Note: the PDK is modified. The flow below ran on ASAP7 with modified .lib files, in which the cells' delays, pin capacitances and power were randomly rescaled. The results are therefore not those of the original ASAP7. The other PDK files (.lef, .gds, wire RC) are unchanged.

`src/rtl/pcie_msix_irq_sched.sv`:
```
// pcie_msix_irq_sched: round-robin sharing of the PCIe hard IP MSI-X request
// port between PORTS requesters, with MSI-X table lookup, mask handling and
// retry on fail/timeout.
// Optional build macro: PCIE_MSIX_SCHED_STATS_EN (sent/fail/masked counters).
module pcie_msix_irq_sched #(
  parameter int unsigned PORTS           = 4,
  parameter int unsigned IRQ_INDEX_WIDTH = 11,
  parameter int unsigned ACK_TIMEOUT     = 1024
) (
  input  logic                             clk,
  input  logic                             rst_n,
  input  logic [PORTS*IRQ_INDEX_WIDTH-1:0] s_irq_index,
  input  logic [PORTS-1:0]                 s_irq_valid,
  output logic [PORTS-1:0]                 s_irq_ready,
  output logic                             tbl_rd_en,
  output logic [IRQ_INDEX_WIDTH-1:0]       tbl_rd_addr,
  input  logic [127:0]                     tbl_rd_data,
  input  logic [3:0]                       cfg_interrupt_msix_enable,
  input  logic [3:0]                       cfg_interrupt_msix_mask,
  output logic [63:0]                      cfg_interrupt_msix_address,
  output logic [31:0]                      cfg_interrupt_msix_data,
  output logic                             cfg_interrupt_msix_int,
  input  logic                             cfg_interrupt_msix_sent,
  input  logic                             cfg_interrupt_msix_fail,
  output logic [7:0]                       cfg_interrupt_msi_function_number,
  output logic                             irq_drop,
  output logic                             busy,
  output logic [31:0]                      stat_sent,
  output logic [31:0]                      stat_fail,
  output logic [31:0]                      stat_masked
);

  localparam int unsigned PTR_W  = (PORTS > 1) ? $clog2(PORTS) : 1;
  localparam int unsigned WDOG_W = 16;

  typedef enum logic [2:0] {
    ST_IDLE, ST_TBL_WAIT, ST_CHECK, ST_ISSUE, ST_WAIT_ACK
  } state_t;

  typedef struct packed {
    logic        vmask;
    logic [31:0] data;
    logic [63:0] addr;
  } entry_t;

  state_t              state, state_n;
  logic [PTR_W-1:0]    ptr, grant, cand, arb_port;
  logic                arb_hit;
  entry_t              entry;
  logic [63:0]         msg_addr;
  logic [31:0]         msg_data;
  logic [WDOG_W-1:0]   wdog;
  logic                ev_sent, ev_fail, ev_masked;

  // First valid requester at or after the round-robin pointer
  always_comb begin
    arb_hit  = 1'b0;
    arb_port = '0;
    cand     = '0;
    for (int unsigned i = 0; i < PORTS; i++) begin
      cand = PTR_W'((32'(ptr) + i) % PORTS);
      if (!arb_hit && s_irq_valid[cand]) begin
        arb_hit  = 1'b1;
        arb_port = cand;
      end
    end
  end

  // State register, grant/pointer, captured entry, message and watchdog
  always_ff @(posedge clk) begin
    if (!rst_n) begin
      state    <= ST_IDLE;
      ptr      <= '0;
      grant    <= '0;
      entry    <= '0;
      msg_addr <= '0;
      msg_data <= '0;
      wdog     <= '0;
    end else begin
      state <= state_n;
      if (state == ST_IDLE && arb_hit) begin
        grant <= arb_port;
        ptr   <= PTR_W'((32'(arb_port) + 32'd1) % PORTS);
      end
      if (state == ST_TBL_WAIT) entry <= tbl_rd_data[96:0];
      if (state == ST_CHECK && state_n == ST_ISSUE) begin
        msg_addr <= entry.addr;
        msg_data <= entry.data;
      end
      if (state == ST_ISSUE) wdog <= '0;
      else if (state == ST_WAIT_ACK) wdog <= wdog + WDOG_W'(1);
    end
  end

  // Next-state and per-state strobes
  always_comb begin
    state_n     = state;
    tbl_rd_en   = 1'b0;
    tbl_rd_addr = '0;
    s_irq_ready = '0;
    irq_drop    = 1'b0;
    ev_sent     = 1'b0;
    ev_fail     = 1'b0;
    ev_masked   = 1'b0;
    case (state)
      ST_IDLE: begin
        if (arb_hit) begin
          // Gated so nothing is strobed while reset is held
          tbl_rd_en   = rst_n;
          tbl_rd_addr = s_irq_index[32'(arb_port)*IRQ_INDEX_WIDTH +: IRQ_INDEX_WIDTH];
          state_n     = ST_TBL_WAIT;
        end
      end
      ST_TBL_WAIT: state_n = ST_CHECK;
      ST_CHECK: begin
        if (!cfg_interrupt_msix_enable[0]) begin
          s_irq_ready[grant] = 1'b1;
          irq_drop           = 1'b1;
          state_n            = ST_IDLE;
        end else if (cfg_interrupt_msix_mask[0] || entry.vmask) begin
          // Left pending at the requester; retried on its next turn
          ev_masked = 1'b1;
          state_n   = ST_IDLE;
        end else begin
          state_n = ST_ISSUE;
        end
      end
      ST_ISSUE: state_n = ST_WAIT_ACK;
      ST_WAIT_ACK: begin
        if (cfg_interrupt_msix_sent && !cfg_interrupt_msix_fail) begin
          s_irq_ready[grant] = 1'b1;
          ev_sent            = 1'b1;
          state_n            = ST_IDLE;
        end else if (cfg_interrupt_msix_fail || wdog == WDOG_W'(ACK_TIMEOUT - 1)) begin
          ev_fail = 1'b1;
          state_n = ST_IDLE;
        end
      end
      default: state_n = ST_IDLE;
    endcase
  end

  assign cfg_interrupt_msix_int            = (state == ST_ISSUE);
  assign cfg_interrupt_msix_address        = msg_addr;
  assign cfg_interrupt_msix_data           = msg_data;
  assign cfg_interrupt_msi_function_number = 8'd0;
  assign busy                              = (state != ST_IDLE);

  logic unused_bits;
  assign unused_bits = ^{tbl_rd_data[127:97], cfg_interrupt_msix_enable[3:1],
                         cfg_interrupt_msix_mask[3:1]};

`ifdef PCIE_MSIX_SCHED_STATS_EN
  logic [31:0] sent_cnt, fail_cnt, masked_cnt;

  // Event counters, wrapping at 2^32
  always_ff @(posedge clk) begin
    if (!rst_n) begin
      sent_cnt   <= '0;
      fail_cnt   <= '0;
      masked_cnt <= '0;
    end else begin
      if (ev_sent)   sent_cnt   <= sent_cnt + 32'd1;
      if (ev_fail)   fail_cnt   <= fail_cnt + 32'd1;
      if (ev_masked) masked_cnt <= masked_cnt + 32'd1;
    end
  end

  assign stat_sent   = sent_cnt;
  assign stat_fail   = fail_cnt;
  assign stat_masked = masked_cnt;
`else
  logic unused_ev;
  assign unused_ev   = ^{ev_sent, ev_fail, ev_masked};
  assign stat_sent   = '0;
  assign stat_fail   = '0;
  assign stat_masked = '0;
`endif

endmodule
```
`config.mk`:
```
export PLATFORM = asap7
export DESIGN_NAME = pcie_msix_irq_sched
export DESIGN_NICKNAME = d
export VERILOG_FILES = /design/src/rtl/pcie_msix_irq_sched.sv
export SDC_FILE = /design/constraint.sdc
export NUM_CORES = 1
export LEC_CHECK = 0
export ABC_AREA = 1
export BC_NLDM_LIB_FILES = /design/modified/asap7sc7p5t_AO_RVT_FF_nldm_211120.lib /design/modified/asap7sc7p5t_INVBUF_RVT_FF_nldm_220122.lib /design/modified/asap7sc7p5t_OA_RVT_FF_nldm_211120.lib /design/modified/asap7sc7p5t_SIMPLE_RVT_FF_nldm_211120.lib /design/modified/asap7sc7p5t_SEQ_RVT_FF_nldm_220123.lib
export BUFFER_PORTS_ARGS = -buffer_cell BUFx2_ASAP7_75t_R
export CAP_MARGIN = 0
export CORE_MARGIN = 1
export CORE_UTILIZATION = 38
export CORNER = BC
export CTS_BUF_LIST = BUFx2_ASAP7_75t_R
export DETAILED_ROUTE_END_ITERATION = 16
export GPL_TIMING_DRIVEN = 0
export PLACE_DENSITY = 0.68
export SYNTH_ARGS = -nofsm -noshare
export SYNTH_HDL_FRONTEND = slang
export SYNTH_SLANG_ARGS = --single-unit
```
`constraint.sdc`:
```
# times in ps, capacitances in fF
create_clock -name clk -period 647 [get_ports clk]
set_input_delay 64.7 -clock clk [delete_from_list [all_inputs] [get_ports clk]]
set_output_delay 64.7 -clock clk [all_outputs]
set_load 2 [all_outputs]
```
`asap7_excerpts/config.mk`:
```
# Excerpt of asap7/config.mk
# A value set with ?= is a default, which the design's own settings replace.
export DONT_USE_CELLS          = *x1p*_ASAP7* *xp*_ASAP7*
export DONT_USE_CELLS          += SDF* ICG*
export MIN_ROUTING_LAYER       ?= M2
export MIN_CLK_ROUTING_LAYER   ?= M4
export MAX_ROUTING_LAYER       ?= M7
```
`asap7_excerpts/tech.lef`:
```
# Excerpt of asap7/lef/asap7_tech_1x_201209.lef
LAYER M1
  TYPE ROUTING ;
  DIRECTION VERTICAL ;
  PITCH 0.036 ;
  WIDTH 0.018 ;
END M1
LAYER M2
  TYPE ROUTING ;
  DIRECTION HORIZONTAL ;
  WIDTH 0.018 ;
  PITCH 0.045 0.036 ;
END M2
LAYER M3
  TYPE ROUTING ;
  DIRECTION VERTICAL ;
  PITCH 0.036 ;
  WIDTH 0.018 ;
END M3
LAYER M4
  TYPE ROUTING ;
  DIRECTION HORIZONTAL ;
  PITCH 0.048 ;
  WIDTH 0.024 ;
END M4
LAYER M5
  TYPE ROUTING ;
  DIRECTION VERTICAL ;
  PITCH 0.048 ;
  WIDTH 0.024 ;
END M5
LAYER M6
  TYPE ROUTING ;
  DIRECTION HORIZONTAL ;
  PITCH 0.064 ;
  WIDTH 0.032 ;
END M6
LAYER M7
  TYPE ROUTING ;
  DIRECTION VERTICAL ;
  PITCH 0.064 ;
  WIDTH 0.032 ;
  TYPE ROUTING ;
  DIRECTION VERTICAL ;
END M7
# Excerpt of asap7/lef/asap7sc7p5t_28_R_1x_220121a.lef
SITE asap7sc7p5t
  CLASS CORE ;
  SIZE 0.054 BY 0.270 ;
END asap7sc7p5t
```
`asap7_excerpts/setRC.tcl`:
```
# Excerpt of asap7/setRC.tcl
# Resistance in kohm and capacitance in fF, per um of wire. Final timing uses extracted values instead.
set_layer_rc -layer M2 -resistance 4.62311E-02 -capacitance 1.84542E-01
set_layer_rc -layer M3 -resistance 3.63251E-02 -capacitance 1.53955E-01
set_layer_rc -layer M4 -resistance 2.03083E-02 -capacitance 1.89434E-01
set_layer_rc -layer M5 -resistance 1.93005E-02 -capacitance 1.71593E-01
set_layer_rc -layer M6 -resistance 1.18619E-02 -capacitance 1.76146E-01
set_layer_rc -layer M7 -resistance 1.25311E-02 -capacitance 1.47030E-01
set_wire_rc -signal -resistance 3.23151E-02 -capacitance 1.73323E-01
set_wire_rc -clock -resistance 5.13971E-02 -capacitance 1.44549E-01
```
`asap7_excerpts/modified/cells.lib`:
```
/* modified .lib (not the original values) */
/* An excerpt, not the whole library; the values are the modified ones that the flow read. Cells:
   for some kinds of gate, the type with the most instances after synthesis of the first run. Some
   cells of the worst setup path after synthesis of the first run are included. Some of that path's
   arcs have their delay table, with only the index points near the path's slews and loads. Of an
   arc's conditions, only those that set its delay on the path are kept. The other tables are
   samples, cut to their first index points. All files have the units and conditions of the first.
   Other cells, attributes and tables are omitted. */
/* /design/modified/asap7sc7p5t_AO_RVT_FF_nldm_211120.lib (modified) */
library (asap7sc7p5t_AO_RVT_FF_nldm_211120) {
  delay_model : table_lookup;
  capacitive_load_unit (1,ff);
  leakage_power_unit : "1pW";
  time_unit : "1ps";
  voltage_unit : "1V";
  nom_voltage : 0.77;
  lu_table_template (delay_template_7x7_x1) {
    variable_1 : input_net_transition;
    variable_2 : total_output_net_capacitance;
  }
  power_lut_template (power_template_7x7_x1) {
    variable_1 : input_transition_time;
    variable_2 : total_output_net_capacitance;
  }
  cell (AOI21x1_ASAP7_75t_R) {
    area : 0.11664;
    leakage_power () {
      value : 57.3627;
    }
    pin (Y) {
      direction : output;
      function : "(!A1 * !B) + (!A2 * !B)";
      max_capacitance : 23.04;
      timing () {
        related_pin : "A2";
        timing_sense : negative_unate;
        timing_type : combinational;
        cell_rise (delay_template_7x7_x1) {
          index_1 ("5, 10, 20, 40");
          index_2 ("1.44, 2.88");
          values ( \
            "10.3817, 14.453", \
            "11.7291, 15.7969", \
            "14.0416, 18.4392", \
            "17.4115, 22.5286" \
          );
        }
      }
      internal_power () {
        related_pin : "B";
        when : "(!A1 * !A2)";
        rise_power (power_template_7x7_x1) {
          index_1 ("5, 10");
          index_2 ("0.36, 0.72, 1.44");
          values ( \
            "0.55216, 0.560289, 0.568738", \
            "0.542868, 0.547378, 0.555334" \
          );
        }
      }
    }
    pin (A1) {
      direction : input;
      capacitance : 1.23979;
    }
    pin (A2) {
      direction : input;
      capacitance : 1.08977;
    }
    pin (B) {
      direction : input;
      capacitance : 1.24162;
    }
  }
}
/* /design/modified/asap7sc7p5t_INVBUF_RVT_FF_nldm_220122.lib (modified) */
library (asap7sc7p5t_INVBUF_RVT_FF_nldm_211120) {
  lu_table_template (delay_template_7x7_x1) {
    variable_1 : input_net_transition;
    variable_2 : total_output_net_capacitance;
  }
  power_lut_template (power_template_7x7_x1) {
    variable_1 : input_transition_time;
    variable_2 : total_output_net_capacitance;
  }
  cell (BUFx2_ASAP7_75t_R) {
    area : 0.0729;
    leakage_power () {
      value : 78.2807;
    }
    pin (Y) {
      direction : output;
      function : "A";
      max_capacitance : 92.16;
      internal_power () {
        related_pin : "A";
        rise_power (power_template_7x7_x1) {
          index_1 ("5, 10, 20");
          index_2 ("1.44, 2.88");
          values ( \
            "0.358238, 0.374587", \
            "0.347515, 0.36175", \
            "0.338411, 0.348356" \
          );
        }
      }
    }
    pin (A) {
      direction : input;
      capacitance : 0.721303;
    }
  }
  cell (BUFx4f_ASAP7_75t_R) {
    area : 0.11664;
    pin (Y) {
      direction : output;
      function : "A";
      max_capacitance : 184.32;
      timing () {
        related_pin : "A";
        timing_sense : positive_unate;
        timing_type : combinational;
        cell_rise (delay_template_7x7_x1) {
          index_1 ("10, 20, 40, 80");
          index_2 ("5.76, 11.52, 23.04, 46.08");
          values ( \
            "19.2435, 24.1397, 33.4404, 51.7583", \
            "22.3898, 27.2646, 36.5323, 54.8783", \
            "26.6737, 31.6566, 40.9578, 59.1845", \
            "32.2558, 37.2634, 46.6047, 64.9894" \
          );
        }
      }
    }
    pin (A) {
      direction : input;
      capacitance : 1.36244;
    }
  }
  cell (INVx1_ASAP7_75t_R) {
    area : 0.04374;
    leakage_power () {
      value : 20.5482;
    }
    pin (Y) {
      direction : output;
      function : "!A";
      max_capacitance : 46.08;
      timing () {
        related_pin : "A";
        timing_sense : negative_unate;
        timing_type : combinational;
        cell_fall (delay_template_7x7_x1) {
          index_1 ("10, 20");
          index_2 ("1.44, 2.88, 5.76");
          values ( \
            "7.30177, 10.4601, 16.5366", \
            "9.34738, 13.2102, 19.5493" \
          );
        }
      }
    }
    pin (A) {
      direction : input;
      capacitance : 0.765762;
    }
  }
}
/* /design/modified/asap7sc7p5t_OA_RVT_FF_nldm_211120.lib (modified) */
library (asap7sc7p5t_OA_RVT_FF_nldm_211120) {
  lu_table_template (delay_template_7x7_x1) {
    variable_1 : input_net_transition;
    variable_2 : total_output_net_capacitance;
  }
  cell (OA21x2_ASAP7_75t_R) {
    area : 0.10206;
    leakage_power () {
      value : 72.2197;
    }
    pin (Y) {
      direction : output;
      function : "(A1 * B) + (A2 * B)";
      max_capacitance : 92.16;
    }
    pin (A1) {
      direction : input;
      capacitance : 0.791497;
    }
    pin (A2) {
      direction : input;
      capacitance : 0.830067;
    }
    pin (B) {
      direction : input;
      capacitance : 0.814491;
    }
  }
  cell (OAI21x1_ASAP7_75t_R) {
    area : 0.11664;
    pin (Y) {
      direction : output;
      function : "(!A1 * !A2) + (!B)";
      max_capacitance : 46.08;
      timing () {
        related_pin : "B";
        timing_sense : negative_unate;
        timing_type : combinational;
        when : "(!A1 * A2)";
        cell_fall (delay_template_7x7_x1) {
          index_1 ("10, 20, 40");
          index_2 ("0.72, 1.44, 2.88");
          values ( \
            "6.61649, 7.96216, 10.453", \
            "8.21945, 9.97806, 12.9484", \
            "10.2894, 12.5854, 16.4535" \
          );
        }
      }
    }
    pin (A1) {
      direction : input;
      capacitance : 1.58619;
    }
    pin (A2) {
      direction : input;
      capacitance : 1.38102;
    }
    pin (B) {
      direction : input;
      capacitance : 1.76498;
    }
  }
}
/* /design/modified/asap7sc7p5t_SIMPLE_RVT_FF_nldm_211120.lib (modified) */
library (asap7sc7p5t_SIMPLE_RVT_FF_nldm_250407) {
  lu_table_template (delay_template_7x7) {
    variable_1 : input_net_transition;
    variable_2 : total_output_net_capacitance;
  }
  cell (AND3x1_ASAP7_75t_R) {
    area : 0.08748;
    cell_leakage_power : 56.0996;
    leakage_power () {
      value : 56.0996;
    }
    pin (Y) {
      direction : output;
      function : "(A * B * C)";
      max_capacitance : 46.08;
      timing () {
        related_pin : "A";
        timing_sense : positive_unate;
        timing_type : combinational;
        cell_rise (delay_template_7x7) {
          index_1 ("5, 10, 20");
          index_2 ("0.72, 1.44");
          values ( \
            "15.2327, 17.7084", \
            "16.4471, 18.909", \
            "18.8543, 21.3291" \
          );
        }
      }
    }
    pin (A) {
      direction : input;
      capacitance : 0.738254;
    }
    pin (B) {
      direction : input;
      capacitance : 0.692065;
    }
    pin (C) {
      direction : input;
      capacitance : 0.729321;
    }
  }
  cell (NAND2x1_ASAP7_75t_R) {
    area : 0.08748;
    cell_leakage_power : 73.753;
    leakage_power () {
      value : 73.753;
    }
    pin (Y) {
      direction : output;
      function : "(!A) + (!B)";
      max_capacitance : 46.08;
      timing () {
        related_pin : "A";
        timing_sense : negative_unate;
        timing_type : combinational;
        cell_rise (delay_template_7x7) {
          index_1 ("5, 10, 20");
          index_2 ("2.88, 5.76");
          values ( \
            "12.9668, 20.2303", \
            "14.5605, 21.8508", \
            "17.8258, 25.1293" \
          );
        }
      }
    }
    pin (A) {
      direction : input;
      capacitance : 1.15451;
    }
    pin (B) {
      direction : input;
      capacitance : 1.15619;
    }
  }
  cell (NOR2x1_ASAP7_75t_R) {
    area : 0.08748;
    cell_leakage_power : 44.038;
    leakage_power () {
      value : 44.038;
    }
    pin (Y) {
      direction : output;
      function : "(!A * !B)";
      max_capacitance : 46.08;
      timing () {
        related_pin : "B";
        timing_sense : negative_unate;
        timing_type : combinational;
        cell_fall (delay_template_7x7) {
          index_1 ("20, 40, 80");
          index_2 ("0.72, 1.44");
          values ( \
            "8.63408, 11.198", \
            "10.8939, 14.2266", \
            "13.8834, 18.2681" \
          );
        }
      }
    }
    pin (A) {
      direction : input;
      capacitance : 1.35091;
    }
    pin (B) {
      direction : input;
      capacitance : 1.3692;
    }
  }
  cell (OR4x1_ASAP7_75t_R) {
    area : 0.10206;
    cell_leakage_power : 58.7295;
    leakage_power () {
      value : 58.7295;
    }
    pin (Y) {
      direction : output;
      function : "(A) + (B) + (C) + (D)";
      max_capacitance : 46.08;
      timing () {
        related_pin : "A";
        timing_sense : positive_unate;
        timing_type : combinational;
        cell_rise (delay_template_7x7) {
          index_1 ("5, 10, 20");
          index_2 ("0.72, 1.44");
          values ( \
            "9.86772, 11.9051", \
            "11.2776, 13.3175", \
            "13.2212, 15.3017" \
          );
        }
      }
    }
    pin (A) {
      direction : input;
      capacitance : 0.7489;
    }
    pin (B) {
      direction : input;
      capacitance : 0.699555;
    }
    pin (C) {
      direction : input;
      capacitance : 0.698061;
    }
    pin (D) {
      direction : input;
      capacitance : 0.718705;
    }
  }
  cell (TIELOx1_ASAP7_75t_R) {
    area : 0.04374;
    cell_leakage_power : 1.29353;
    leakage_power () {
      value : 1.29353;
    }
    pin (L) {
      direction : output;
      function : "0";
    }
  }
  cell (XOR2x2_ASAP7_75t_R) {
    area : 0.16038;
    cell_leakage_power : 179.801;
    leakage_power () {
      value : 179.801;
    }
    pin (Y) {
      direction : output;
      function : "(A * !B) + (!A * B)";
      max_capacitance : 92.16;
      timing () {
        related_pin : "A";
        timing_sense : non_unate;
        timing_type : combinational;
        cell_rise (delay_template_7x7) {
          index_1 ("5, 10, 20");
          index_2 ("1.44, 2.88, 5.76");
          values ( \
            "16.4296, 18.2684, 21.3985", \
            "17.4733, 19.315, 22.4444", \
            "19.2883, 21.1315, 24.263" \
          );
        }
      }
    }
    pin (A) {
      direction : input;
      capacitance : 0.995826;
    }
    pin (B) {
      direction : input;
      capacitance : 1.08174;
    }
  }
}
/* /design/modified/asap7sc7p5t_SEQ_RVT_FF_nldm_220123.lib (modified) */
library (asap7sc7p5t_SEQ_RVT_FF_nldm_220123) {
  lu_table_template (delay_template_7x7) {
    variable_1 : input_net_transition;
    variable_2 : total_output_net_capacitance;
  }
  power_lut_template (passive_power_template_7x1) {
    variable_1 : input_transition_time;
  }
  cell (DFFHQNx1_ASAP7_75t_R) {
    area : 0.2916;
    leakage_power () {
      value : 170.289;
    }
    pin (QN) {
      direction : output;
      function : "IQN";
      max_capacitance : 46.08;
      timing () {
        related_pin : "CLK";
        timing_sense : non_unate;
        timing_type : rising_edge;
        cell_rise (delay_template_7x7) {
          index_1 ("5, 10, 20");
          index_2 ("0.72, 1.44, 2.88");
          values ( \
            "24.9786, 27.4438, 31.4743", \
            "26.1426, 28.5783, 32.6134", \
            "28.0399, 30.5065, 34.5363" \
          );
        }
      }
    }
    pin (CLK) {
      direction : input;
      capacitance : 0.668173;
      internal_power () {
        when : "(!D * !QN)";
        fall_power (passive_power_template_7x1) {
          index_1 ("5, 10, 20");
          values ( \
            "0.693441, 0.687844, 0.682862" \
          );
        }
      }
    }
    pin (D) {
      direction : input;
      capacitance : 0.795328;
    }
    ff (IQN,IQNN) {
      clocked_on : "CLK";
      next_state : "!D";
    }
  }
}
```
# results with the modified .lib
# Use of the excerpt's cells after synthesis of the first run
[synth_cells_by_type] cell="DFFHQNx1" n=216 area_um2=62.986
[synth_cells_by_type] cell="INVx1" n=215 area_um2=9.404
[synth_cells_by_type] cell="BUFx2" n=174 area_um2=12.685
[synth_cells_by_type] cell="OA21x2" n=122 area_um2=12.451
[synth_cells_by_type] cell="AOI21x1" n=113 area_um2=13.180
[synth_cells_by_type] cell="NAND2x1" n=104 area_um2=9.098
[synth_cells_by_type] cell="NOR2x1" n=48 area_um2=4.199
[synth_cells_by_type] cell="OAI21x1" n=38 area_um2=4.432
[synth_cells_by_type] cell="AND3x1" n=21 area_um2=1.837
[synth_cells_by_type] cell="XOR2x2" n=6 area_um2=0.962
[synth_cells_by_type] cell="OR4x1" n=4 area_um2=0.408
[synth_cells_by_type] cell="BUFx4f" n=3 area_um2=0.350
[synth_cells_by_type] cell="TIELOx1" n=1 area_um2=0.044
[synth_cells_by_type] cell="other types (16)" n=177 area_um2=18.371
[synth_cells_by_type] cell="all cells" n=1242 area_um2=150.407

# Slew, load and delay along the worst setup path after synthesis of the first run
# Ideal clock, no wire load.
[synth_launch] path_type="input to output" port_arrival_ps=64.7
[synth_arcs] cell="INVx1" arc="A -> Y" edges="fall -> rise" input_slew_ps=0.0 output_load_fF=3.90 arc_delay_ps=11.0
[synth_arcs] cell="NOR2x1" arc="B -> Y" edges="rise -> fall" input_slew_ps=22.4 output_load_fF=1.38 arc_delay_ps=11.3
[synth_arcs] cell="OAI21x1" arc="A2 -> Y" edges="fall -> rise" input_slew_ps=13.3 output_load_fF=5.23 arc_delay_ps=18.0
[synth_arcs] cell="NAND2x2" arc="A -> Y" edges="rise -> fall" input_slew_ps=30.6 output_load_fF=4.74 arc_delay_ps=12.3
[synth_arcs] cell="INVx1" arc="A -> Y" edges="fall -> rise" input_slew_ps=15.8 output_load_fF=2.53 arc_delay_ps=12.5
[synth_arcs] cell="NAND2x1" arc="A -> Y" edges="rise -> fall" input_slew_ps=17.1 output_load_fF=2.50 arc_delay_ps=11.0
[synth_arcs] cell="OAI21x1" arc="A2 -> Y" edges="fall -> rise" input_slew_ps=14.6 output_load_fF=2.07 arc_delay_ps=11.3
[synth_arcs] cell="INVx1" arc="A -> Y" edges="rise -> fall" input_slew_ps=15.9 output_load_fF=1.80 arc_delay_ps=9.4
[synth_arcs] cell="NAND2x1" arc="A -> Y" edges="fall -> rise" input_slew_ps=11.6 output_load_fF=4.89 arc_delay_ps=20.2
[synth_arcs] cell="BUFx4f" arc="A -> Y" edges="rise -> rise" input_slew_ps=32.7 output_load_fF=16.66 arc_delay_ps=34.2
[synth_arcs] cell="OAI21x1" arc="B -> Y" edges="rise -> fall" input_slew_ps=33.8 output_load_fF=1.09 arc_delay_ps=10.7
[synth_arcs] cell="AOI21x1" arc="A2 -> Y" edges="fall -> rise" input_slew_ps=12.9 output_load_fF=2.00 arc_delay_ps=14.0
[synth_path_end] arrival_time_ps=240.7 required_time_ps=582.3 setup_slack_ps=341.6

# results with the modified .lib
==> impl_metrics.py, run 1 <==
metrics = {
    "status": {
        "status": "complete, no violations",
    },
    "placement": {
        "numPortBuffers": 264,
        "pre_cts_slack_ps": 287.4,
        "dp_hpwl_um": 2862,
        "globalplace.congestion": 0.5751,
    },
    "detailed_routing": {
        "routed-via-count": 11636,
        "routed_wl_um": 3701,
        "drt_pre_antenna_iters": 3,
        "m4_length_um": 410,
        "drcViolationCount": 0,
        "m3WireLength_um": 1729,
        "antenna_left": 0,
        "viasPerCell": 6.057,
        "drt_iter0_markers": 140,
        "top_layer": "M7",
        "wl_m2_um": 1351,
        "wire_per_inst_um": 1.927,
    },
    "yosys": {
        "netlist_instances": 1242,
        "yosysSeqAreaShare_pct": 41.88,
        "synth_cell_types": 29,
        "synth_area_um2": 150.4,
        "yosysWarnings": 1,
        "synth-seq-cells": 216,
        "avgSynthCellArea_um2": 0.1211,
    },
    "setup_path": {
        "critical_path.endpoint_type": "primary output",
        "cp-start-kind": "register",
        "cp_common_cell": "OAI21x1",
        "critPathTopFamily": "buffers and inverters",
        "arrival_ps": 363,
        "path_buf_inv": 6,
        "path_depth": 14,
        "cp_slowest_cell": "BUFx4f",
        "cp_cell_sequence": "BUFx6f -> BUFx12f -> NOR2x1 -> OAI21x1 -> NAND2x2 -> INVx1 -> NAND2x1 -> OAI21x1 -> INVx1 -> NAND2x1 -> BUFx4f -> OAI21x1 -> AOI21x1 -> BUFx2",
        "worstPathRequired_ps": 582,
        "ff2ff_path_depth": 7,
        "critPathMaxFanout": 10,
        "worstSetupPathType": "register to primary output",
        "max_stage_delay_ps": 35,
    },
    "cells_and_area": {
        "drive_gt1_share_pct": 46.20,
        "area_growth_pct": 26.63,
        "antennaDiodeCount": 0,
        "nets": 1950,
    },
    "clocking": {
        "clk_latency_ps": 90,
        "cts_hold_buf": 97,
        "htreeDepth": 2,
        "cts_tree": "done",
        "cts_buffer_depth": 3,
        "cts_setup_buffers": 0,
        "numCtsBuffers": 37,
        "cts.sinks": 216,
        "clock-root-buffer": "BUFx2",
        "clkTransAtPathRegs_ps": 29,
        "cts_resized": 0,
    },
    "pwr": {
        "vdd_drop_max_uv": 2876,
        "p_per_area_mw_per_mm2": 10580,
        "power_leakage_nw": 103.5,
    },
    "timing": {
        "finalHoldViolCount": 0,
        "finalSetupViolCount": 0,
        "worst_pin_slew_ps": 69.37,
        "max_freq_mhz": 2336,
        "skew_ps": 10.00,
        "slew_headroom_pct": 78.32,
        "period_share_pct": 66.18,
        "layout_setup_ws_ps": 218.8,
        "fin_crit_ps": 428.2,
        "setup-tns-final_ps": 0,
        "rsz0062_at_grt": "no",
        "slew_viol_final": 0,
    },
    "global_routing": {
        "track_usage_pct": 9.122,
        "grt_first_pass_wirelength_um": 5685,
        "grt_max_degree": 11,
        "grt_pass1_vias": 11452,
        "grt.overflow.total": 0,
    },
    "floorplanning": {
        "dieArea_um2": 479.3,
        "row_count": 73,
        "dieWidth_um": 21.89,
        "pin_count": 407,
        "core_area_um2": 390.6,
        "initial_utilization_pct": 38.51,
        "dieHeight_um": 21.89,
    },
    "min_path": {
        "hold_depth": 3,
        "hp-class": "input port to register",
    },
    "job": {
        "maxCapViolCount": 0,
    },
}
==> cell usage after synthesis <==
library cell	number	share of area, %
OR5x1	2	0.16
NAND3x1	1	0.11
OR4x1	4	0.27
OA211x2	69	5.4
AND2x2	6	0.35
NOR2x1	48	2.8
OAI21x1	38	2.9
XNOR2x2	1	0.11
AND4x1	3	0.20
TIELOx1	1	0.029
BUFx12f	1	0.17
BUFx3	2	0.12
BUFx6f	1	0.097
AND3x1	21	1.2
INVx1	215	6.3
NAND2x2	4	0.39
AOI21x1	113	8.8
NOR3x1	1	0.11
AO32x1	1	0.078
AOI211x1	1	0.12
OR3x1	2	0.12
INVx2	1	0.039
NAND2x1	104	6.0
DFFHQNx1	216	42
BUFx2	174	8.4
OA21x2	122	8.3
BUFx4f	3	0.23
XOR2x2	6	0.64
AO21x1	81	4.7
==> cell type report <==
| class | count | area [um^2] |
|---|---|---|
| clock buffer | 46 | 3.353 |
| buffer | 181 | 13.62 |
| inverter | 216 | 9.462 |
| fill | 2045 | 200.2 |
| clock inverter | 6 | 0.3791 |
| tap | 146 | 4.257 |
| sequential | 216 | 62.99 |
| multi-input combinational | 628 | 64.30 |
| tie | 104 | 4.549 |
| timing repair buffer | 378 | 27.56 |
==> layout by cell type (no fill, tap or decap), drive strengths merged <==
master | netlist | final
AND2 | 6 | 6
AND3 | 21 | 21
AND4 | 3 | 3
AO21 | 81 | 81
AO32 | 1 | 1
AOI21 | 113 | 113
AOI211 | 1 | 1
BUF | 181 | 605
DFFHQN | 216 | 216
INV | 216 | 222
NAND2 | 108 | 108
NAND3 | 1 | 1
NOR2 | 48 | 48
NOR3 | 1 | 1
OA21 | 122 | 122
OA211 | 69 | 69
OAI21 | 38 | 38
OR3 | 2 | 2
OR4 | 4 | 4
OR5 | 2 | 2
TIELO | 1 | 104
XNOR2 | 1 | 1
XOR2 | 6 | 6
==> per-layer routing <==
| metal | up-vias | GRT usage (%) |
|---|---|---|
| M4 | 256 | 4.232 |
| M6 | 2 | 0 |
| M2 | 5829 | 18.81 |
| M5 | 2 | 3.148 |
| M7 | - | 0.1404 |
| M1 | 4817 | - |
| M3 | 730 | 18.37 |
==> kinds of logic (layout without fill, tap and decap cells) <==
group                  Yosys count  count (layout)  synth area share [%]
AND/OR/NAND/NOR                196             196                 11.76
XOR/XNOR                         7               7                0.7464
other                            1             104               0.02908
buffers and inverters          397             827                 15.35
AO/OA/AOI/OAI                  425             425                 30.24
flip-flops                     216             216                 41.88
==> registers in the layout, summed over array words and instances (netlist names) <==
register,count
state,3
entry,97
cfg_interrupt_msix_data,32
ptr,2
grant,2
cfg_interrupt_msix_address,64
wdog,16
==> per-stage QoR <==
stage / utilization [%] / instances / hold slack (ps) / total power (W) / cell area [um^2]
final: 48.76 / 1921 / 9.330 / 0.002014 / 190.5
after global placement: 45.68 / 1755 / 29.59 / 0.001642 / 178.4
after CTS: 48.44 / 1904 / 1.032 / 0.002019 / 189.2
after floorplan: - / 1345 / 29.00 / 0.001476 / 154.9
after detailed placement: 45.68 / 1755 / 29.85 / 0.001646 / 178.4
after global routing: 48.76 / 1921 / 0.3171 / 0.002084 / 190.5
==> report_power, final <==
part,total (W),switching [W],internal [W]
combinational,0.000981,0.000520,0.000461
clock,0.000366,0.000213,0.000153
sequential,0.000667,0.0000504,0.000616
==> worst reg2reg max path, delay by kind of cell (launching register included) <==
| family | cells | stage delay, ps |
|---|---|---|
| DFF | 1 | 36 |
| and+or+nand+nor | 2 | 69 |
| AOI/OAI and AO/OA | 1 | 18 |
| buffers and inverters | 4 | 134 |
==> final timing paths <==
| kind | startpoint | endpoint | slack [ps] |
|---|---|---|---|
| setup reg to reg | state[1]$_SDFF_PN0_ | cfg_interrupt_msix_address[2]$_SDFFE_PN0P_ | 376 |
| hold / removal | tbl_rd_data[51] | entry[51]$_SDFFE_PN0P_ | 9 |
| setup / recovery | ptr[0]$_SDFFE_PN0P_ | tbl_rd_addr[5] | 219 |
| hold reg to reg | cfg_interrupt_msix_address[8]$_SDFFE_PN0P_ | cfg_interrupt_msix_address[8]$_SDFFE_PN0P_ | 30 |
Power figures use the tool's default switching activity.
==> run 2: changes to the inputs <==
--- a/config.mk
+++ b/config.mk
@@ -5,7 +5,7 @@
 export SDC_FILE = /design/constraint.sdc
 export NUM_CORES = 1
 export LEC_CHECK = 0
-export ABC_AREA = 1
+export ABC_AREA = 0
 export BC_NLDM_LIB_FILES = /design/modified/asap7sc7p5t_AO_RVT_FF_nldm_211120.lib /design/modified/asap7sc7p5t_INVBUF_RVT_FF_nldm_220122.lib /design/modified/asap7sc7p5t_OA_RVT_FF_nldm_211120.lib /design/modified/asap7sc7p5t_SIMPLE_RVT_FF_nldm_211120.lib /design/modified/asap7sc7p5t_SEQ_RVT_FF_nldm_220123.lib
 export BUFFER_PORTS_ARGS = -buffer_cell BUFx2_ASAP7_75t_R
 export CAP_MARGIN = 0
@@ -15,7 +15,7 @@
 export CTS_BUF_LIST = BUFx2_ASAP7_75t_R
 export DETAILED_ROUTE_END_ITERATION = 16
 export GPL_TIMING_DRIVEN = 0
-export PLACE_DENSITY = 0.68
+export PLACE_DENSITY = 0.71
 export SYNTH_ARGS = -nofsm -noshare
 export SYNTH_HDL_FRONTEND = slang
 export SYNTH_SLANG_ARGS = --single-unit
==> constraint.sdc (replaced) <==
# times in ps, capacitances in fF
create_clock -name clk -period 390 [get_ports clk]
set_input_delay 39 -clock clk [delete_from_list [all_inputs] [get_ports clk]]
set_output_delay 39 -clock clk [all_outputs]
set_load 2 [all_outputs]
# results with the modified .lib
==> run 2 against run 1 <==
Net effect:
- first-iteration DRC count grew 55%
- non-clock buffer count increased by 181
- total power increased by 13%
- design area is 0.21% higher
- critical endpoint is now tbl_rd_addr[9]
- routed wire length down 4.6%
- via count grew 0.24%
- register-to-register slack lost 200 ps
- clock-buffer cell count increased by 8
==> impl_metrics.py, run 2 <==
metrics = {
    "status": {
        "status": "complete, no violations",
    },
    "timing": {
        "finalHoldViolCount": 0,
        "slew_headroom_pct": 82.15,
        "max_freq_mhz": 3112,
        "skew_ps": 9.492,
        "period_share_pct": 82.38,
        "worst_pin_slew_ps": 57.13,
        "timing.hold.ws_ps": 8.611,
        "slew_viol_final": 0,
        "setup-tns-final_ps": 0,
        "finalSetupViolCount": 0,
        "layout_setup_ws_ps": 68.70,
        "fin_crit_ps": 321.3,
        "rsz0062_at_grt": "no",
    },
    "pwr": {
        "p_per_area_mw_per_mm2": 11880,
        "internal_power_w": 0.001594,
        "pwr-share-clk_pct": 28.8,
        "switching_share_pct": 29.71,
        "comb_power_share_pct": 29.8,
        "p_seq_share_pct": 41.4,
        "power_leakage_nw": 114.2,
        "p_sw_w": 0.0006736,
        "finalPower_w": 0.002268,
        "vdd_drop_max_uv": 2643,
    },
    "clocking": {
        "htreeDepth": 2,
        "clock-root-buffer": "BUFx2",
        "clkTransAtPathRegs_ps": 25,
        "cts_buffer_depth": 3,
        "cts_tree": "done",
        "cts_hold_buf": 261,
        "numCtsBuffers": 37,
        "cts_setup_buffers": 0,
        "clk_latency_ps": 86,
        "cts_resized": 0,
        "cts.sinks": 216,
    },
    "detailed_routing": {
        "antenna_left": 0,
        "drt_iter0_markers": 217,
        "routed_wl_um": 3532,
        "viasPerCell": 6.129,
        "wire_per_inst_um": 1.856,
        "routed-via-count": 11664,
        "drcViolationCount": 0,
        "m3WireLength_um": 1654,
        "m4_length_um": 344,
        "drt_pre_antenna_iters": 4,
        "wl_m2_um": 1280,
    },
    "cells_and_area": {
        "layout_commonest_cell": "BUFx2",
        "final_core_util_pct": 53.28,
        "nets": 1932,
        "largest_reg_flops": 97,
        "antennaDiodeCount": 0,
        "area_growth_pct": 39.09,
        "final_cell_mix": "BUFx2, OA211x2, DFFHQNx1",
        "regMostFlops": "entry",
        "drive_gt1_share_pct": 59.61,
    },
    "setup_path": {
        "critPathMaxFanout": 10,
        "r2r-end": "entry[51]$_SDFFE_PN0P_",
        "ff2ff_path_depth": 8,
        "cp-start-kind": "register",
        "worstSetupPathType": "register to primary output",
        "reg2reg_slack_ps": 178,
        "path_buf_inv": 3,
        "cp_slowest_cell": "DFFHQNx1",
        "path_depth": 7,
        "worstPathRequired_ps": 351,
        "critical_path.endpoint_type": "primary output",
        "critPathTopFamily": "buffers and inverters",
        "max_stage_delay_ps": 34,
        "arrival_ps": 282,
        "cp_cell_sequence": "BUFx6f -> AND3x1 -> AND2x2 -> AND2x2 -> BUFx2 -> AO22x1 -> BUFx2",
        "timing.rr.start": "state[2]$_SDFF_PN0_",
    },
    "yosys": {
        "synth_cell_types": 34,
        "netlist_top_cells_count": "OA211x2, DFFHQNx1, NAND2x1",
        "synth_top_cell_area_share_pct": 45.90,
        "synth_most_common_cell": "OA211x2",
        "synth_top_area_cell": "DFFHQNx1",
        "synthArstFlopShare_pct": 0,
        "netlist_instances": 1042,
        "yosysSeqAreaShare_pct": 45.90,
        "synth-seq-cells": 216,
        "synth_area_um2": 137.2,
        "synth.area.top_cells": "DFFHQNx1, OA211x2, NAND2x1",
        "yosysWarnings": 1,
        "synth_ff_type": "DFFHQNx1",
        "avgSynthCellArea_um2": 0.1317,
    },
    "min_path": {
        "hp-class": "input port to register",
        "hold_path_end": "entry[44]$_SDFFE_PN0P_",
        "hold_start": "tbl_rd_data[44]",
        "hold_depth": 4,
    },
    "floorplanning": {
        "core_area_um2": 358.2,
        "row_count": 70,
        "initial_utilization_pct": 38.30,
        "pin_count": 407,
        "dieWidth_um": 21.00,
        "dieHeight_um": 21.00,
        "dieArea_um2": 441.1,
    },
    "global_routing": {
        "grt_first_pass_wirelength_um": 5308,
        "gr-usage-m4_pct": 3.084,
        "grt.overflow.total": 0,
        "grt-busiest-layer": "M2",
        "grt_use_m3_pct": 18.75,
        "grt_pass1_vias": 11028,
        "grt_max_degree": 11,
        "track_usage_pct": 9.256,
        "grtUsagem2_pct": 19.61,
    },
    "placement": {
        "numPortBuffers": 265,
        "pre_cts_slack_ps": 137.2,
        "dp_hpwl_um": 2566,
        "globalplace.congestion": 0.5906,
    },
    "job": {
        "maxCapViolCount": 0,
    },
}
-- run 2: how the worst max path moves through the flow --
stage                         from              to  slack [ps]
2_1_floorplan       s_irq_valid[1]  tbl_rd_addr[1]         184
3_3_place_gp        s_irq_valid[1]  tbl_rd_addr[1]         138
3_5_place_dp        s_irq_valid[1]  tbl_rd_addr[1]         137
4_1_cts        state[2]$_SDFF_PN0_  tbl_rd_addr[9]          65
5_1_grt        state[2]$_SDFF_PN0_  tbl_rd_addr[9]          54
6_report       state[2]$_SDFF_PN0_  tbl_rd_addr[9]          69
-- run 2: layer usage --
layer	vias up	part of all wire (%)
M7	-	0
M6	0	0
M5	2	7.1
M4	297	9.7
M3	762	47
M2	5889	36
M1	4714	-
-- run 2: worst register-to-register path, stage by stage (launching register included) --
cell	delay, ps
DFFHQNx1	34
BUFx6f	22
INVx2	9
OR3x2	33
BUFx6f	30
BUFx6f	31
NAND2x1	15
OA211x2	17
BUFx2	15
-- run 2: kinds of logic (layout without fill, tap and decap cells) --
| kind of cell | after synthesis | after routing | share of synthesized area [%] |
|---|---|---|---|
| AO/OA/AOI/OAI | 269 | 269 | 22.59 |
| XOR/XNOR | 7 | 7 | 0.8182 |
| buffers and inverters | 290 | 908 | 13.80 |
| flip-flops | 216 | 216 | 45.90 |
| other | 1 | 104 | 0.03188 |
| AND/OR/NAND/NOR | 259 | 259 | 16.85 |
-- run 2: layout make-up --
class / count / area [um^2]
Timing Repair Buffer: 560 / 40.82
Multi-Input combinational cell: 535 / 55.24
Clock inverter: 4 / 0.2916
Fill cell: 1750 / 167.4
Sequential cell: 216 / 62.99
Inverter: 110 / 4.826
Buffer: 180 / 14.11
Clock buffer: 54 / 3.937
Tie cell: 104 / 4.549
Tap cell: 140 / 4.082
-- run 2: through the flow --
stage | area (um^2) | std cells
CTS | 188.4 | 1869
global placement | 165.1 | 1550
finish | 190.9 | 1903
detailed placement | 165.1 | 1550
floorplan | 141.7 | 1145
global route | 190.9 | 1903
-- run 2: power by group through the flow --
stage          combinational [W]  sequential, W  clock (W)
2_1_floorplan           0.000420       0.000966          0
3_3_place_gp            0.000543       0.000970          0
3_5_place_dp            0.000545       0.000970          0
4_1_cts                 0.000660       0.000939   0.000659
5_1_grt                 0.000699       0.000943   0.000688
6_report                0.000675       0.000939   0.000654
==> run 3: changes to the inputs <==
--- a/config.mk
+++ b/config.mk
@@ -5,7 +5,7 @@
 export SDC_FILE = /design/constraint.sdc
 export NUM_CORES = 1
 export LEC_CHECK = 0
-export ABC_AREA = 0
+export ABC_AREA = 1
 export BC_NLDM_LIB_FILES = /design/modified/asap7sc7p5t_AO_RVT_FF_nldm_211120.lib /design/modified/asap7sc7p5t_INVBUF_RVT_FF_nldm_220122.lib /design/modified/asap7sc7p5t_OA_RVT_FF_nldm_211120.lib /design/modified/asap7sc7p5t_SIMPLE_RVT_FF_nldm_211120.lib /design/modified/asap7sc7p5t_SEQ_RVT_FF_nldm_220123.lib
 export BUFFER_PORTS_ARGS = -buffer_cell BUFx2_ASAP7_75t_R
 export CAP_MARGIN = 0
@@ -15,7 +15,7 @@
 export CTS_BUF_LIST = BUFx2_ASAP7_75t_R
 export DETAILED_ROUTE_END_ITERATION = 16
 export GPL_TIMING_DRIVEN = 0
-export PLACE_DENSITY = 0.71
+export PLACE_DENSITY = 0.68
 export SYNTH_ARGS = -nofsm -noshare
 export SYNTH_HDL_FRONTEND = slang
 export SYNTH_SLANG_ARGS = --single-unit
==> constraint.sdc (replaced) <==
# times in ps, capacitances in fF
create_clock -name clk -period 340 [get_ports clk]
set_input_delay 34 -clock clk [delete_from_list [all_inputs] [get_ports clk]]
set_output_delay 34 -clock clk [all_outputs]
set_load 2 [all_outputs]
# results with the modified .lib
==> run 3 against run 2 <==
Net effect:
- global-route usage up 0.48 points
- the run now ends with negative setup slack unresolved
- sequential power grew 35%
- clock skew grew 0.27 ps
- largest cell class is now multi-input combinational cells
- largest power group is now combinational cells
- cell count is 12% higher
- combinational power rose to 3.5 times the previous value
- design area is 9.0% higher
- clock-buffer cell count decreased by 8
==> impl_metrics.py, run 3 (synthesis gave the netlist of run 1 again) <==
metrics = {
    "status": {
        "status": "finished, violations left",
        "violations": "negative setup slack",
    },
    "timing": {
        "finalHoldViolCount": 0,
        "skew_ps": 9.761,
        "layout_setup_ws_ps": -38.16,
        "worst_pin_slew_ps": 69.29,
        "timing.hold.ws_ps": 7.594,
        "setup-tns-final_ps": -389.2,
        "finalSetupViolCount": 11,
        "rsz0062_at_grt": "yes",
        "slew_headroom_pct": 78.35,
        "period_share_pct": 111.2,
        "fin_crit_ps": 378.2,
        "max_freq_mhz": 2644,
        "slew_viol_final": 0,
    },
    "clocking": {
        "cts_tree": "done",
        "clk_latency_ps": 90,
        "clkTransAtPathRegs_ps": 29,
        "cts_buffer_depth": 3,
        "numCtsBuffers": 37,
        "htreeDepth": 2,
        "clock-root-buffer": "BUFx2",
        "cts.sinks": 216,
    },
    "cells_and_area": {
        "drive_gt1_share_pct": 52.81,
        "area_growth_pct": 38.34,
        "regMostFlops": "entry",
        "antennaDiodeCount": 0,
        "largest_reg_flops": 97,
        "fin_area_um2": 208.1,
        "nets": 2167,
        "final_cell_mix": "BUFx2, DFFHQNx1, INVx1",
        "layout_commonest_cell": "BUFx2",
        "instances_no_fill": 2138,
    },
    "detailed_routing": {
        "viasPerCell": 5.976,
        "top_layer": "M7",
        "m3WireLength_um": 1908,
        "antenna_left": 0,
        "drt_iter0_markers": 114,
        "drcViolationCount": 0,
        "routed-via-count": 12777,
        "m4_length_um": 421,
        "routed_wl_um": 3934,
        "drt_pre_antenna_iters": 4,
        "wl_m2_um": 1396,
        "wire_per_inst_um": 1.840,
    },
    "placement": {
        "globalplace.congestion": 0.5751,
        "dp.cells": 1755,
        "dp_hpwl_um": 2862,
        "numPortBuffers": 264,
        "dpl-instance-area_um2": 178.4,
    },
    "global_routing": {
        "grt_max_degree": 11,
        "track_usage_pct": 9.741,
        "grt_first_pass_wirelength_um": 6110,
        "grt_pass1_vias": 12680,
        "grt.overflow.total": 0,
    },
    "pwr": {
        "p_per_area_mw_per_mm2": 20920,
        "power_leakage_nw": 115.0,
        "vdd_drop_max_uv": 9216,
    },
    "floorplanning": {
        "dieArea_um2": 479.3,
        "row_count": 73,
        "pin_count": 407,
        "initial_utilization_pct": 38.51,
        "dieHeight_um": 21.89,
        "core_area_um2": 390.6,
        "dieWidth_um": 21.89,
    },
    "min_path": {
        "hold_start": "tbl_rd_data[49]",
        "hp-class": "input port to register",
    },
    "setup_path": {
        "worstPathRequired_ps": 306,
        "critPathMaxFanout": 6,
        "timing.rr.start": "state[1]$_SDFF_PN0_",
        "crit_start": "ptr[0]$_SDFFE_PN0P_",
        "worstSetupPathType": "register to primary output",
        "arrival_ps": 344,
        "critical_path.endpoint_type": "primary output",
        "cp-start-kind": "register",
    },
    "job": {
        "maxCapViolCount": 0,
    },
}
-- run 3: timing repair --
action                                  4_1_cts  5_1_grt
gates cloned                                  6        0
endpoints found under the setup margin       15       15
resized for setup                            50        5
hold buffers                                297       18
endpoints found under the hold margin        98       18
setup buffers                                 9        1
pin swaps                                     5        6
-- run 3: stage by stage --
stage	worst slack [ps]	util [%]	total power, W
3_5_place_dp	40.16	45.68	0.003132
5_1_grt	-56.63	53.27	0.004485
4_1_cts	-41.31	52.87	0.004331
3_3_place_gp	39.78	45.68	0.003125
6_report	-38.16	53.27	0.004354
2_1_floorplan	78.51	-	0.002808
-- run 3: power breakdown --
part | total, W | internal (W) | leakage, nW | switching, W
Combinational | 0.00238 | 0.00127 | 73.2 | 0.00111
Clock | 0.000701 | 0.000292 | 1.94 | 0.000409
Sequential | 0.00127 | 0.00117 | 39.9 | 0.0000977
-- run 3: final cells by class --
| cell class | count | area (um^2) |
|---|---|---|
| fill | 2004 | 182.5 |
| multi-input combinational | 628 | 65.00 |
| sequential | 216 | 62.99 |
| timing repair buffer | 595 | 44.03 |
| buffer | 181 | 14.00 |
| inverter | 216 | 9.521 |
| tie | 104 | 4.549 |
| tap | 146 | 4.257 |
| clock buffer | 46 | 3.353 |
| clock inverter | 6 | 0.3791 |
-- run 3: metal layers --
layer  global-route usage, %  vias to the layer above
M1                         -                     5251
M2                     19.72                     6465
M3                     20.46                      803
M4                     4.079                      254
M5                     3.089                        2
M6                         0                        2
M7                    0.1404                        -
-- run 3: worst paths after layout --
check                                                endpoint  slack, ps  depth (start not counted)
hold reg to reg   cfg_interrupt_msix_address[17]$_SDFFE_PN0P_         30                          1
setup reg to reg   cfg_interrupt_msix_address[0]$_SDFFE_PN0P_         67                          7
hold / removal                         entry[49]$_SDFFE_PN0P_          8                          5
setup / recovery                               tbl_rd_addr[4]        -38                         13
-- run 3: critical path, cell delays in order, from the launching register on --
cell	delay, ps
DFFHQNx1	36
BUFx6f	23
BUFx12f	20
NAND2x2	11
NAND2x2	8
NAND2x2	12
OAI21x1	16
NAND2x2	17
OAI21x1	24
BUFx6f	30
NOR2x1	12
OAI21x1	8
AOI21x1	11
BUFx3	19
